File: src/rtl/alu_issue_queue_if.sv
// Dispatch, result-broadcast and issue channels of the ALU issue queue.
// The master drives dispatch/CDB/iss_ready; the slave (the queue) answers.
interface alu_issue_queue_if #(
  parameter int WORD  = 64,
  parameter int DEPTH = 4,
  parameter int TAGW  = 6
);
  localparam int CW = $clog2(DEPTH + 1);

  // dispatch
  logic            disp_valid;
  logic            disp_ready;
  logic [3:0]      disp_ctrl;
  logic [TAGW-1:0] disp_rd_tag;
  logic            disp_s1_rdy;
  logic            disp_s2_rdy;
  logic [WORD-1:0] disp_s1_val;
  logic [WORD-1:0] disp_s2_val;
  logic [TAGW-1:0] disp_s1_tag;
  logic [TAGW-1:0] disp_s2_tag;
  // common data bus wakeup
  logic            cdb_valid;
  logic [TAGW-1:0] cdb_tag;
  logic [WORD-1:0] cdb_val;
  // issue to ALU
  logic            iss_valid;
  logic            iss_ready;
  logic [3:0]      iss_ctrl;
  logic [WORD-1:0] iss_data_1;
  logic [WORD-1:0] iss_data_2;
  logic [TAGW-1:0] iss_rd_tag;
  // occupancy
  logic [CW-1:0]   count;

  modport master (
    output disp_valid, disp_ctrl, disp_rd_tag, disp_s1_rdy, disp_s2_rdy,
           disp_s1_val, disp_s2_val, disp_s1_tag, disp_s2_tag,
           cdb_valid, cdb_tag, cdb_val, iss_ready,
    input  disp_ready, iss_valid, iss_ctrl, iss_data_1, iss_data_2,
           iss_rd_tag, count
  );

  modport slave (
    input  disp_valid, disp_ctrl, disp_rd_tag, disp_s1_rdy, disp_s2_rdy,
           disp_s1_val, disp_s2_val, disp_s1_tag, disp_s2_tag,
           cdb_valid, cdb_tag, cdb_val, iss_ready,
    output disp_ready, iss_valid, iss_ctrl, iss_data_1, iss_data_2,
           iss_rd_tag, count
  );
endinterface

File: src/rtl/alu_issue_queue.sv
// ALU issue queue: age-ordered compacting array of DEPTH entries.
// Entries wait for both source operands (captured from the CDB), the
// oldest ready entry is offered to the ALU, and issued entries are
// squeezed out so index 0 is always the oldest.
// Optional macro ISSUE_WAKEUP_BYPASS_EN: an entry woken by the current
// CDB broadcast may issue in the same cycle, with cdb_val forwarded onto
// the matching iss_data_* port.
module alu_issue_queue #(
  parameter int WORD  = 64,
  parameter int DEPTH = 4,
  parameter int TAGW  = 6
) (
  input  logic               clk,
  input  logic               rst_n,
  input  logic               flush,
  alu_issue_queue_if.slave   bus
);
  localparam int CW = $clog2(DEPTH + 1);
  localparam int IW = (DEPTH > 1) ? $clog2(DEPTH) : 1;

  typedef struct packed {
    logic            vld;
    logic [3:0]      ctrl;
    logic [TAGW-1:0] rd_tag;
    logic            s1_rdy;
    logic [TAGW-1:0] s1_tag;
    logic [WORD-1:0] s1_val;
    logic            s2_rdy;
    logic [TAGW-1:0] s2_tag;
    logic [WORD-1:0] s2_val;
  } ent_t;

  ent_t             ent_q   [DEPTH];
  ent_t             ent_d   [DEPTH];
  ent_t             woke    [DEPTH+1];  // top slot is a permanent empty filler for compaction
  ent_t             iss_src [DEPTH];
  ent_t             disp_ent;
  ent_t             sel_ent;
  logic [DEPTH-1:0] rdy;
  logic [IW-1:0]    sel;
  logic             any_rdy;
  logic             do_iss;
  logic             do_disp;
  logic [CW-1:0]    count_q;
  logic [CW-1:0]    count_d;
  logic [CW-1:0]    base;

  // Apply this cycle's CDB broadcast to every waiting source and derive readiness.
  always_comb begin
    woke[DEPTH] = '0;
    for (int i = 0; i < DEPTH; i++) begin
      woke[i] = ent_q[i];
      if (bus.cdb_valid && ent_q[i].vld) begin
        if (!ent_q[i].s1_rdy && ent_q[i].s1_tag == bus.cdb_tag) begin
          woke[i].s1_rdy = 1'b1;
          woke[i].s1_val = bus.cdb_val;
        end
        if (!ent_q[i].s2_rdy && ent_q[i].s2_tag == bus.cdb_tag) begin
          woke[i].s2_rdy = 1'b1;
          woke[i].s2_val = bus.cdb_val;
        end
      end
`ifdef ISSUE_WAKEUP_BYPASS_EN
      // issue view already carries the forwarded CDB value
      iss_src[i] = woke[i];
`else
      // woken entries only become visible to issue after the edge
      iss_src[i] = ent_q[i];
`endif
      rdy[i] = iss_src[i].vld && iss_src[i].s1_rdy && iss_src[i].s2_rdy;
    end
  end

  // Pick the oldest (lowest index) ready entry.
  always_comb begin
    sel     = '0;
    any_rdy = 1'b0;
    for (int i = DEPTH - 1; i >= 0; i--) begin
      if (rdy[i]) begin
        sel     = IW'(i);
        any_rdy = 1'b1;
      end
    end
  end

  assign sel_ent = iss_src[sel];

  // Flush kills the offer so a handshake can never appear to complete while clearing.
  assign bus.iss_valid  = any_rdy && !flush;
  assign bus.iss_ctrl   = sel_ent.ctrl;
  assign bus.iss_data_1 = sel_ent.s1_val;
  assign bus.iss_data_2 = sel_ent.s2_val;
  assign bus.iss_rd_tag = sel_ent.rd_tag;

  // A full queue refuses dispatch even if an issue frees a slot this cycle.
  assign bus.disp_ready = (count_q < CW'(DEPTH)) && !flush;
  assign bus.count      = count_q;

  assign do_iss  = bus.iss_valid && bus.iss_ready;
  assign do_disp = bus.disp_valid && bus.disp_ready;

  // Build the incoming entry, catching a wakeup that coincides with dispatch.
  always_comb begin
    disp_ent        = '0;
    disp_ent.vld    = 1'b1;
    disp_ent.ctrl   = bus.disp_ctrl;
    disp_ent.rd_tag = bus.disp_rd_tag;
    disp_ent.s1_rdy = bus.disp_s1_rdy;
    disp_ent.s1_tag = bus.disp_s1_tag;
    disp_ent.s1_val = bus.disp_s1_val;
    disp_ent.s2_rdy = bus.disp_s2_rdy;
    disp_ent.s2_tag = bus.disp_s2_tag;
    disp_ent.s2_val = bus.disp_s2_val;
    if (bus.cdb_valid && !bus.disp_s1_rdy && bus.disp_s1_tag == bus.cdb_tag) begin
      disp_ent.s1_rdy = 1'b1;
      disp_ent.s1_val = bus.cdb_val;
    end
    if (bus.cdb_valid && !bus.disp_s2_rdy && bus.disp_s2_tag == bus.cdb_tag) begin
      disp_ent.s2_rdy = 1'b1;
      disp_ent.s2_val = bus.cdb_val;
    end
  end

  // Next array: compact out the issued entry, then append dispatch at the first free slot.
  always_comb begin
    base    = count_q - CW'(do_iss);
    count_d = count_q + CW'(do_disp) - CW'(do_iss);
    for (int i = 0; i < DEPTH; i++) begin
      ent_d[i] = (do_iss && i >= int'(sel)) ? woke[i+1] : woke[i];
      if (do_disp && base == CW'(i)) ent_d[i] = disp_ent;
      if (flush) ent_d[i].vld = 1'b0;
    end
    if (flush) count_d = '0;
  end

  // Entry array and occupancy; reset drops every entry at once.
  always_ff @(posedge clk or negedge rst_n) begin
    if (!rst_n) begin
      for (int i = 0; i < DEPTH; i++) ent_q[i] <= '0;
      count_q <= '0;
    end else begin
      for (int i = 0; i < DEPTH; i++) ent_q[i] <= ent_d[i];
      count_q <= count_d;
    end
  end
endmodule

File: src/flat_wrapper.sv
// flat-port wrapper written by rule: the top's interface ports become plain ports
module alu_issue_queue_flat 
#(
  parameter int WORD  = 64,
  parameter int DEPTH = 4,
  parameter int TAGW  = 6
)
  (clk, rst_n, flush, bus_disp_valid, bus_disp_ctrl, bus_disp_rd_tag, bus_disp_s1_rdy, bus_disp_s2_rdy, bus_disp_s1_val, bus_disp_s2_val, bus_disp_s1_tag, bus_disp_s2_tag, bus_cdb_valid, bus_cdb_tag, bus_cdb_val, bus_iss_ready, bus_disp_ready, bus_iss_valid, bus_iss_ctrl, bus_iss_data_1, bus_iss_data_2, bus_iss_rd_tag, bus_count);
  alu_issue_queue_if #(.WORD(WORD), .DEPTH(DEPTH), .TAGW(TAGW)) bus_i ();
  input  logic clk;
  input  logic rst_n;
  input  logic flush;
  input wire logic [$bits(bus_i.disp_valid)-1:0] bus_disp_valid;
  input wire logic [$bits(bus_i.disp_ctrl)-1:0] bus_disp_ctrl;
  input wire logic [$bits(bus_i.disp_rd_tag)-1:0] bus_disp_rd_tag;
  input wire logic [$bits(bus_i.disp_s1_rdy)-1:0] bus_disp_s1_rdy;
  input wire logic [$bits(bus_i.disp_s2_rdy)-1:0] bus_disp_s2_rdy;
  input wire logic [$bits(bus_i.disp_s1_val)-1:0] bus_disp_s1_val;
  input wire logic [$bits(bus_i.disp_s2_val)-1:0] bus_disp_s2_val;
  input wire logic [$bits(bus_i.disp_s1_tag)-1:0] bus_disp_s1_tag;
  input wire logic [$bits(bus_i.disp_s2_tag)-1:0] bus_disp_s2_tag;
  input wire logic [$bits(bus_i.cdb_valid)-1:0] bus_cdb_valid;
  input wire logic [$bits(bus_i.cdb_tag)-1:0] bus_cdb_tag;
  input wire logic [$bits(bus_i.cdb_val)-1:0] bus_cdb_val;
  input wire logic [$bits(bus_i.iss_ready)-1:0] bus_iss_ready;
  output wire logic [$bits(bus_i.disp_ready)-1:0] bus_disp_ready;
  output wire logic [$bits(bus_i.iss_valid)-1:0] bus_iss_valid;
  output wire logic [$bits(bus_i.iss_ctrl)-1:0] bus_iss_ctrl;
  output wire logic [$bits(bus_i.iss_data_1)-1:0] bus_iss_data_1;
  output wire logic [$bits(bus_i.iss_data_2)-1:0] bus_iss_data_2;
  output wire logic [$bits(bus_i.iss_rd_tag)-1:0] bus_iss_rd_tag;
  output wire logic [$bits(bus_i.count)-1:0] bus_count;
  assign bus_i.disp_valid = bus_disp_valid;
  assign bus_i.disp_ctrl = bus_disp_ctrl;
  assign bus_i.disp_rd_tag = bus_disp_rd_tag;
  assign bus_i.disp_s1_rdy = bus_disp_s1_rdy;
  assign bus_i.disp_s2_rdy = bus_disp_s2_rdy;
  assign bus_i.disp_s1_val = bus_disp_s1_val;
  assign bus_i.disp_s2_val = bus_disp_s2_val;
  assign bus_i.disp_s1_tag = bus_disp_s1_tag;
  assign bus_i.disp_s2_tag = bus_disp_s2_tag;
  assign bus_i.cdb_valid = bus_cdb_valid;
  assign bus_i.cdb_tag = bus_cdb_tag;
  assign bus_i.cdb_val = bus_cdb_val;
  assign bus_i.iss_ready = bus_iss_ready;
  assign bus_disp_ready = bus_i.disp_ready;
  assign bus_iss_valid = bus_i.iss_valid;
  assign bus_iss_ctrl = bus_i.iss_ctrl;
  assign bus_iss_data_1 = bus_i.iss_data_1;
  assign bus_iss_data_2 = bus_i.iss_data_2;
  assign bus_iss_rd_tag = bus_i.iss_rd_tag;
  assign bus_count = bus_i.count;
  alu_issue_queue #(.WORD(WORD), .DEPTH(DEPTH), .TAGW(TAGW)) u_core (.clk(clk), .rst_n(rst_n), .flush(flush), .bus(bus_i));
endmodule
File: config.mk
export PLATFORM = ihp-sg13g2
export DESIGN_NAME = alu_issue_queue_flat
export DESIGN_NICKNAME = d
export VERILOG_FILES = /design/src/rtl/alu_issue_queue_if.sv /design/src/rtl/alu_issue_queue.sv /design/src/flat_wrapper.sv
export SDC_FILE = /design/constraint.sdc
export NUM_CORES = 2
export LEC_CHECK = 0
export BUFFER_PORTS_ARGS = -buffer_cell sg13g2_buf_2
export CORE_UTILIZATION = 40
export CTS_BUF_LIST = sg13g2_buf_16
export DETAILED_ROUTE_END_ITERATION = 10
export GPL_TIMING_DRIVEN = 0
export HOLD_SLACK_MARGIN = 0.08
export PLACE_DENSITY_LB_ADDON = 0.15
export REMOVE_ABC_BUFFERS = 1
export SYNTH_ARGS = -nofsm -noshare
export SYNTH_HDL_FRONTEND = slang
export SYNTH_SLANG_ARGS = --single-unit
File: constraint.sdc
create_clock -name clk -period 3.45 [get_ports clk]
set_input_delay 0.69 -clock clk [delete_from_list [all_inputs] [get_ports clk]]
set_output_delay 0.69 -clock clk [all_outputs]
set_load 0.01 [all_outputs]
; After elaboration in Yosys (flattened, before gate mapping)
; Index checks and enable logic that the tools add are counted.
[op_classes]
n_bitwise = 1
n_mul = 0
add_sub_neg = 3
n_div = 0
n_shift = 0
n_eq_ne = 13
magnitude_cmp = 5
reduce_logical = 60
muxes = 56
[ops]
columns = operator, n
row1 = $mux W153, 8
row2 = $mux W64, 14
row3 = $bmux W153 S2, 1
row4 = $mux W152, 2
row5 = $mux W65, 4
row6 = $eq A6 B6 Y1, 10
row7 = $logic_and A1 B1 Y1, 35
row8 = $mux W1, 22
row9 = $reduce_bool A3 Y1, 7
row10 = $logic_not A1 Y1, 11
row11 = $mux W2, 4
row12 = $reduce_bool A2 Y1, 4
row13 = $eq A3 B2 Y1 const B, 2
row14 = $sub A3 B1 Y3, 2
row15 = $ge A1 B2 Y1 const A, 2
row16 = $reduce_and A2 Y1, 2
row17 = $add A3 B1 Y3, 1
row18 = $eq A3 B1 Y1 const B, 1
row19 = $ge A3 B3 Y1 const B, 1
row20 = $logic_not A3 Y1, 1
row21 = $lt A3 B3 Y1 const B, 1
row22 = $mux W3, 1
row23 = $not A2 Y3, 1
row24 = $ge A2 B2 Y1 const A, 1
[word_totals]
ff_bits = 615
n_memories = 0
latchBits = 0
mem_bits_ro = 0
mem_bits_rw = 0
output_inout_bits = 143
word_cells = 175

; Logic depth before layout (Yosys ltp)
[logic_depth]
depth_word = 13
depth_mapped = 14

; Worst setup path before layout
; Ideal clock, no wire load.
[synth_path]
kind = register to output
start = reg u_core.ent_q[458] (netlist name)
end = out bus_iss_ctrl[0]
required_time_ns = 2.760
arrival_ns = 1.288
slack_ns = 1.472
stages_incl_launch_ff = 10
cell_sequence = dfrbpq_1 buf_8 nand3_1 buf_4 nand2_2 a21o_1 buf_2 buf_4 buf_2 mux4_1
[synth_between]
elab_chain_len = 8
[synth_lines]
columns = element, line_no
row1 = $logic_and A1 B1 Y1 (2 in a row), alu_issue_queue.sv:70  ; rdy[i] = iss_src[i].vld && iss_src[i].s1_rdy && iss_src[i].s2_rdy;
row2 = $mux W2 (2 in a row), alu_issue_queue.sv:79  ; if (rdy[i]) begin
row3 = $not A2 Y3 (not written as such), alu_issue_queue.sv:86  ; assign sel_ent = iss_src[sel];
row4 = $bmux W153 S2, alu_issue_queue.sv:86
row5 = $mux W152 (not written as such) (2 in a row), alu_issue_queue.sv:86
row6 = "end, declared", flat_wrapper.sv:28  ; output wire logic [$bits(bus_i.iss_ctrl)-1:0] bus_iss_ctrl;
; No other way between the ends. The select of a mux whose other input is x is not followed.

==> reports/results.tsv <==
stage	metric	value	unit
outcome	status	finished with violations	
outcome	violations	max-fanout violations, negative setup slack	
critical_path	crit_top_cell	buf_1	
synthesis	yosys-top-cells-area	dfrbpq_1 43%, a221oi_1 7.9%, o21ai_1 7.5%	
clocking	cts-root-buf	buf_16	
synthesis	avgSynthCellArea	17.33	sq um
synthesis	postSynthCellCount	4082	
routing	via_count	36610	
critical_path	crit_required	3.67	ns
routing	drtAntennaViolNets	0	
synthesis	synth.yosys.seq_area_share	42.58	%
critical_path	path_depth	15	
synthesis	synth_top_cell_by_area	dfrbpq_1	
clocking	cts_tree	built	
final_layout	final_util	43.97	%
grt	track_usage	15.34	%
routing	drc_errors	0	
power_and_ir_drop	leakage	6563	nW
critical_path	r2r_cells	12	
critical_path	worstPathCellList	buf_2, buf_1, buf_1, nor2b_1, buf_1, o21ai_1, buf_1, buf_1, inv_1, nor2_1, buf_1, buf_1, buf_1, a221oi_1, o21ai_1	
floorplanning	start_util	40.51	%
power_and_ir_drop	vdd_drop_max	6.357	mV
grt	antenna_found_initial	1	
synthesis	ys_ff_latch	615	
grt	grt_first_pass_wirelength	345100	um
critical_path	critPathTopFamily	buffers and inverters	
clocking	clkSinkCount	615	
routing	firstDrtPassIters	8	
sta	finClkSkew	0.009104	ns
final_layout	layout.nets	4917	
floorplanning	die_area	207500	sq um
final_layout	instances_no_fill	4695	
place	dp.cells	4590	
floorplanning	chipWidth	455.6	um
critical_path	cp-end-kind	register	
routing	dr.first_iter.drc_count	3729	
sta	fin_ws	-0.05007	ns
power_and_ir_drop	pwr_density_cell	355.2	nW/um^2
hold_path	hp-class	register to register	
critical_path	crit_end	u_core.ent_q[272]$_DFF_PN0_	
clocking	htreeDepth	4	
power_and_ir_drop	intPower	20.72	mW
clocking	clkSlewWorstSetupHoldPaths	0.03	ns
final_layout	syn_to_final_growth	8.530	%
critical_path	critical_path_class	input pin to register	
floorplanning	core	174600	sq um
synthesis	synth_top_area_share	42.58	%
power_and_ir_drop	p_switching	6.544	mW
final_layout	drive_above_1_share	12.34	%
grt	overflow	0	
place	hpwl	192300	um
power_and_ir_drop	p_seq_share	55.2	%
sta	hold_viol	0	
synthesis	yosys_warnings	1	
routing	wl	253500	um
sta	drv_fanout	1	
critical_path	cp.arrival	3.72	ns
synthesis	synth_most_common_cell	dfrbpq_1	
critical_path	r2r_end	u_core.ent_q[493]$_DFFE_PN0P_	
sta	slew_viol_final	0	
sta	period_needed	3.500	ns
floorplanning	rows	110	
synthesis	synth_ff_type	dfrbpq_1	
power_and_ir_drop	pwr-share-clk	23.8	%
grt	grt_max_degree	17	
grt	grt_pass1_vias	35671	
sta	holdWs	0.3031	ns
critical_path	reg2reg_slack	0.24	ns
synthesis	yosys-top-cells-count	615 x dfrbpq_1, 585 x o21ai_1, 385 x a221oi_1, 383 x nand2_1, 239 x nor2_1	
synthesis	synth_area	70750	sq um
floorplanning	tap_cells	0	
power_and_ir_drop	combPwrFrac	21.0	%
sta	fin_crit_sh	101.5	%
floorplanning	die_h	455.6	um
routing	vias_per_cell	7.798	
sta	tightest_slew	0.5670	ns
sta	setup_violations	29	
critical_path	cp_slowest_cell	buf_1	
critical_path	cp_max_fo	8	
power_and_ir_drop	swShare	24.00	%
clocking	holdBufCountCts	0	
floorplanning	pin_count	371	
sta	final.setup.tns	-0.5572	ns
place	portBuffers	370	
critical_path	cp_slowest_stage_delay	0.39	ns
flow_run	cap_viol_max_count	0	
synthesis	ys_types	38	
clocking	clock_path_buffers	3	
critical_path	crit_start	flush	
place	place_congestion	0.5076	
clocking	numCtsBuffers	94	
clocking	clk_latency	0.36	ns
sta	grt_setup_unrepaired	false	
critical_path	r2r-start	u_core.ent_q[458]$_DFFE_PN0P_	
critical_path	start_kind	input pin	
sta	max-slew-margin-rel	77.39	%
routing	wl_per_cell	54.00	um
sta	fmax	285.7	MHz
critical_path	worst-path-buf-inv	10	
## per-layer routing
metal   GRT usage, %  routed length (um)
Metal5        0.5404                2848
Metal4         1.491               18380
Metal3         25.66              117400
Metal2         34.50              114900
## logic make-up after synthesis
logic type             share of synthesized area, %
multiplexers                                  13.28
buffers and inverters                         10.90
XOR/XNOR                                      1.272
AND/OR/NAND/NOR                               14.64
AO/OA/AOI/OAI                                 17.32
flip-flops                                    42.58
## final cells by class
class / count / area (sq um)
clock inverters: 1 / 5.443
diodes: 4 / 21.77
repair buffers: 1056 / 8562
flip-flops and latches: 615 / 30130
clock buffers: 97 / 4400
multi-input cells: 2786 / 32930
fillers: 10503 / 97850
inverters: 136 / 740.3
## layout by cell type (no fill, tap or decap), types with 2 or more instances in the layout
cell type	synthesis	routed
dfrbpq_1	615	615
buf_1	191	600
o21ai_1	585	585
buf_2	144	448
a221oi_1	385	385
nand2_1	383	382
nor2_1	239	237
mux2_1	227	227
and2_1	218	218
nor3_1	201	201
a21oi_1	141	141
mux4_1	138	138
inv_1	136	137
nand2b_1	134	133
buf_16	15	97
xnor2_1	41	41
xor2_1	21	21
nand3_1	15	15
nand4_1	8	8
nor4_2	8	8
nand3b_1	5	5
and3_1	5	5
buf_4	110	5
antennanp	0	4
nor2b_1	4	4
and4_1	5	4
nor2_2	2	4
nor4_1	3	3
a21oi_2	3	3
buf_8	85	3
or4_1	2	2
or2_1	3	2
a22oi_1	2	2
nor2b_2	2	2
nand2_2	1	2
nor3_2	2	2
## stage by stage
stage	power (mW)	instance area [sq um]	worst slack (ns)
6_report	27.27	76780	-0.05007
5_1_grt	28.14	76760	0.003953
4_1_cts	27.11	76690	0.005970
3_5_place_dp	20.70	72090	-2.059
3_3_place_gp	21.68	67130	-17.00
2_1_floorplan	18.56	63770	-5.979
## how the worst min path moves through the flow
| stage | from | end | cells after the start |
|---|---|---|---|
| 3_3_place_gp | u_core.ent_q[576]$_DFFE_PN0P_ | u_core.ent_q[576]$_DFFE_PN0P_ | 2 |
| 6_report | u_core.ent_q[554]$_DFFE_PN0P_ | u_core.ent_q[554]$_DFFE_PN0P_ | 2 |
| 3_5_place_dp | u_core.ent_q[561]$_DFFE_PN0P_ | u_core.ent_q[561]$_DFFE_PN0P_ | 2 |
| 4_1_cts | u_core.ent_q[534]$_DFFE_PN0P_ | u_core.ent_q[534]$_DFFE_PN0P_ | 2 |
| 2_1_floorplan | u_core.ent_q[530]$_DFFE_PN0P_ | u_core.ent_q[530]$_DFFE_PN0P_ | 2 |
| 5_1_grt | u_core.ent_q[534]$_DFFE_PN0P_ | u_core.ent_q[534]$_DFFE_PN0P_ | 2 |
## worst reg2reg max path: cells and delay by family, from the launching register on
family	cells	stage delay, ns
AOI/OAI and AO/OA	1	0.09
buffers and inverters	5	1.36
DFF	1	0.21
muxes	2	0.40
and+or+nand+nor	4	1.03
## flip-flops by register name, indices dropped and copies added, names as in the netlist
signal            count
u_core.ent_q        612
u_core.bus.count      3
## what timing repair did
action,CTS,global route
pin swaps,5,0
setup endpoints to repair,399,252
resized for setup,48,43
setup buffers,12,0
## power groups by stage
| stage | registers [mW] | logic, mW | clock network [mW] |
|---|---|---|---|
| after floorplan | 14.6 | 3.92 | 0 |
| after global placement | 15.5 | 6.19 | 0 |
| after detailed placement | 15.0 | 5.67 | 0 |
| after CTS | 15.0 | 5.70 | 6.43 |
| after global routing | 15.2 | 6.22 | 6.69 |
| final | 15.0 | 5.73 | 6.49 |
Note: power is estimated with default switching activity, not from simulation.
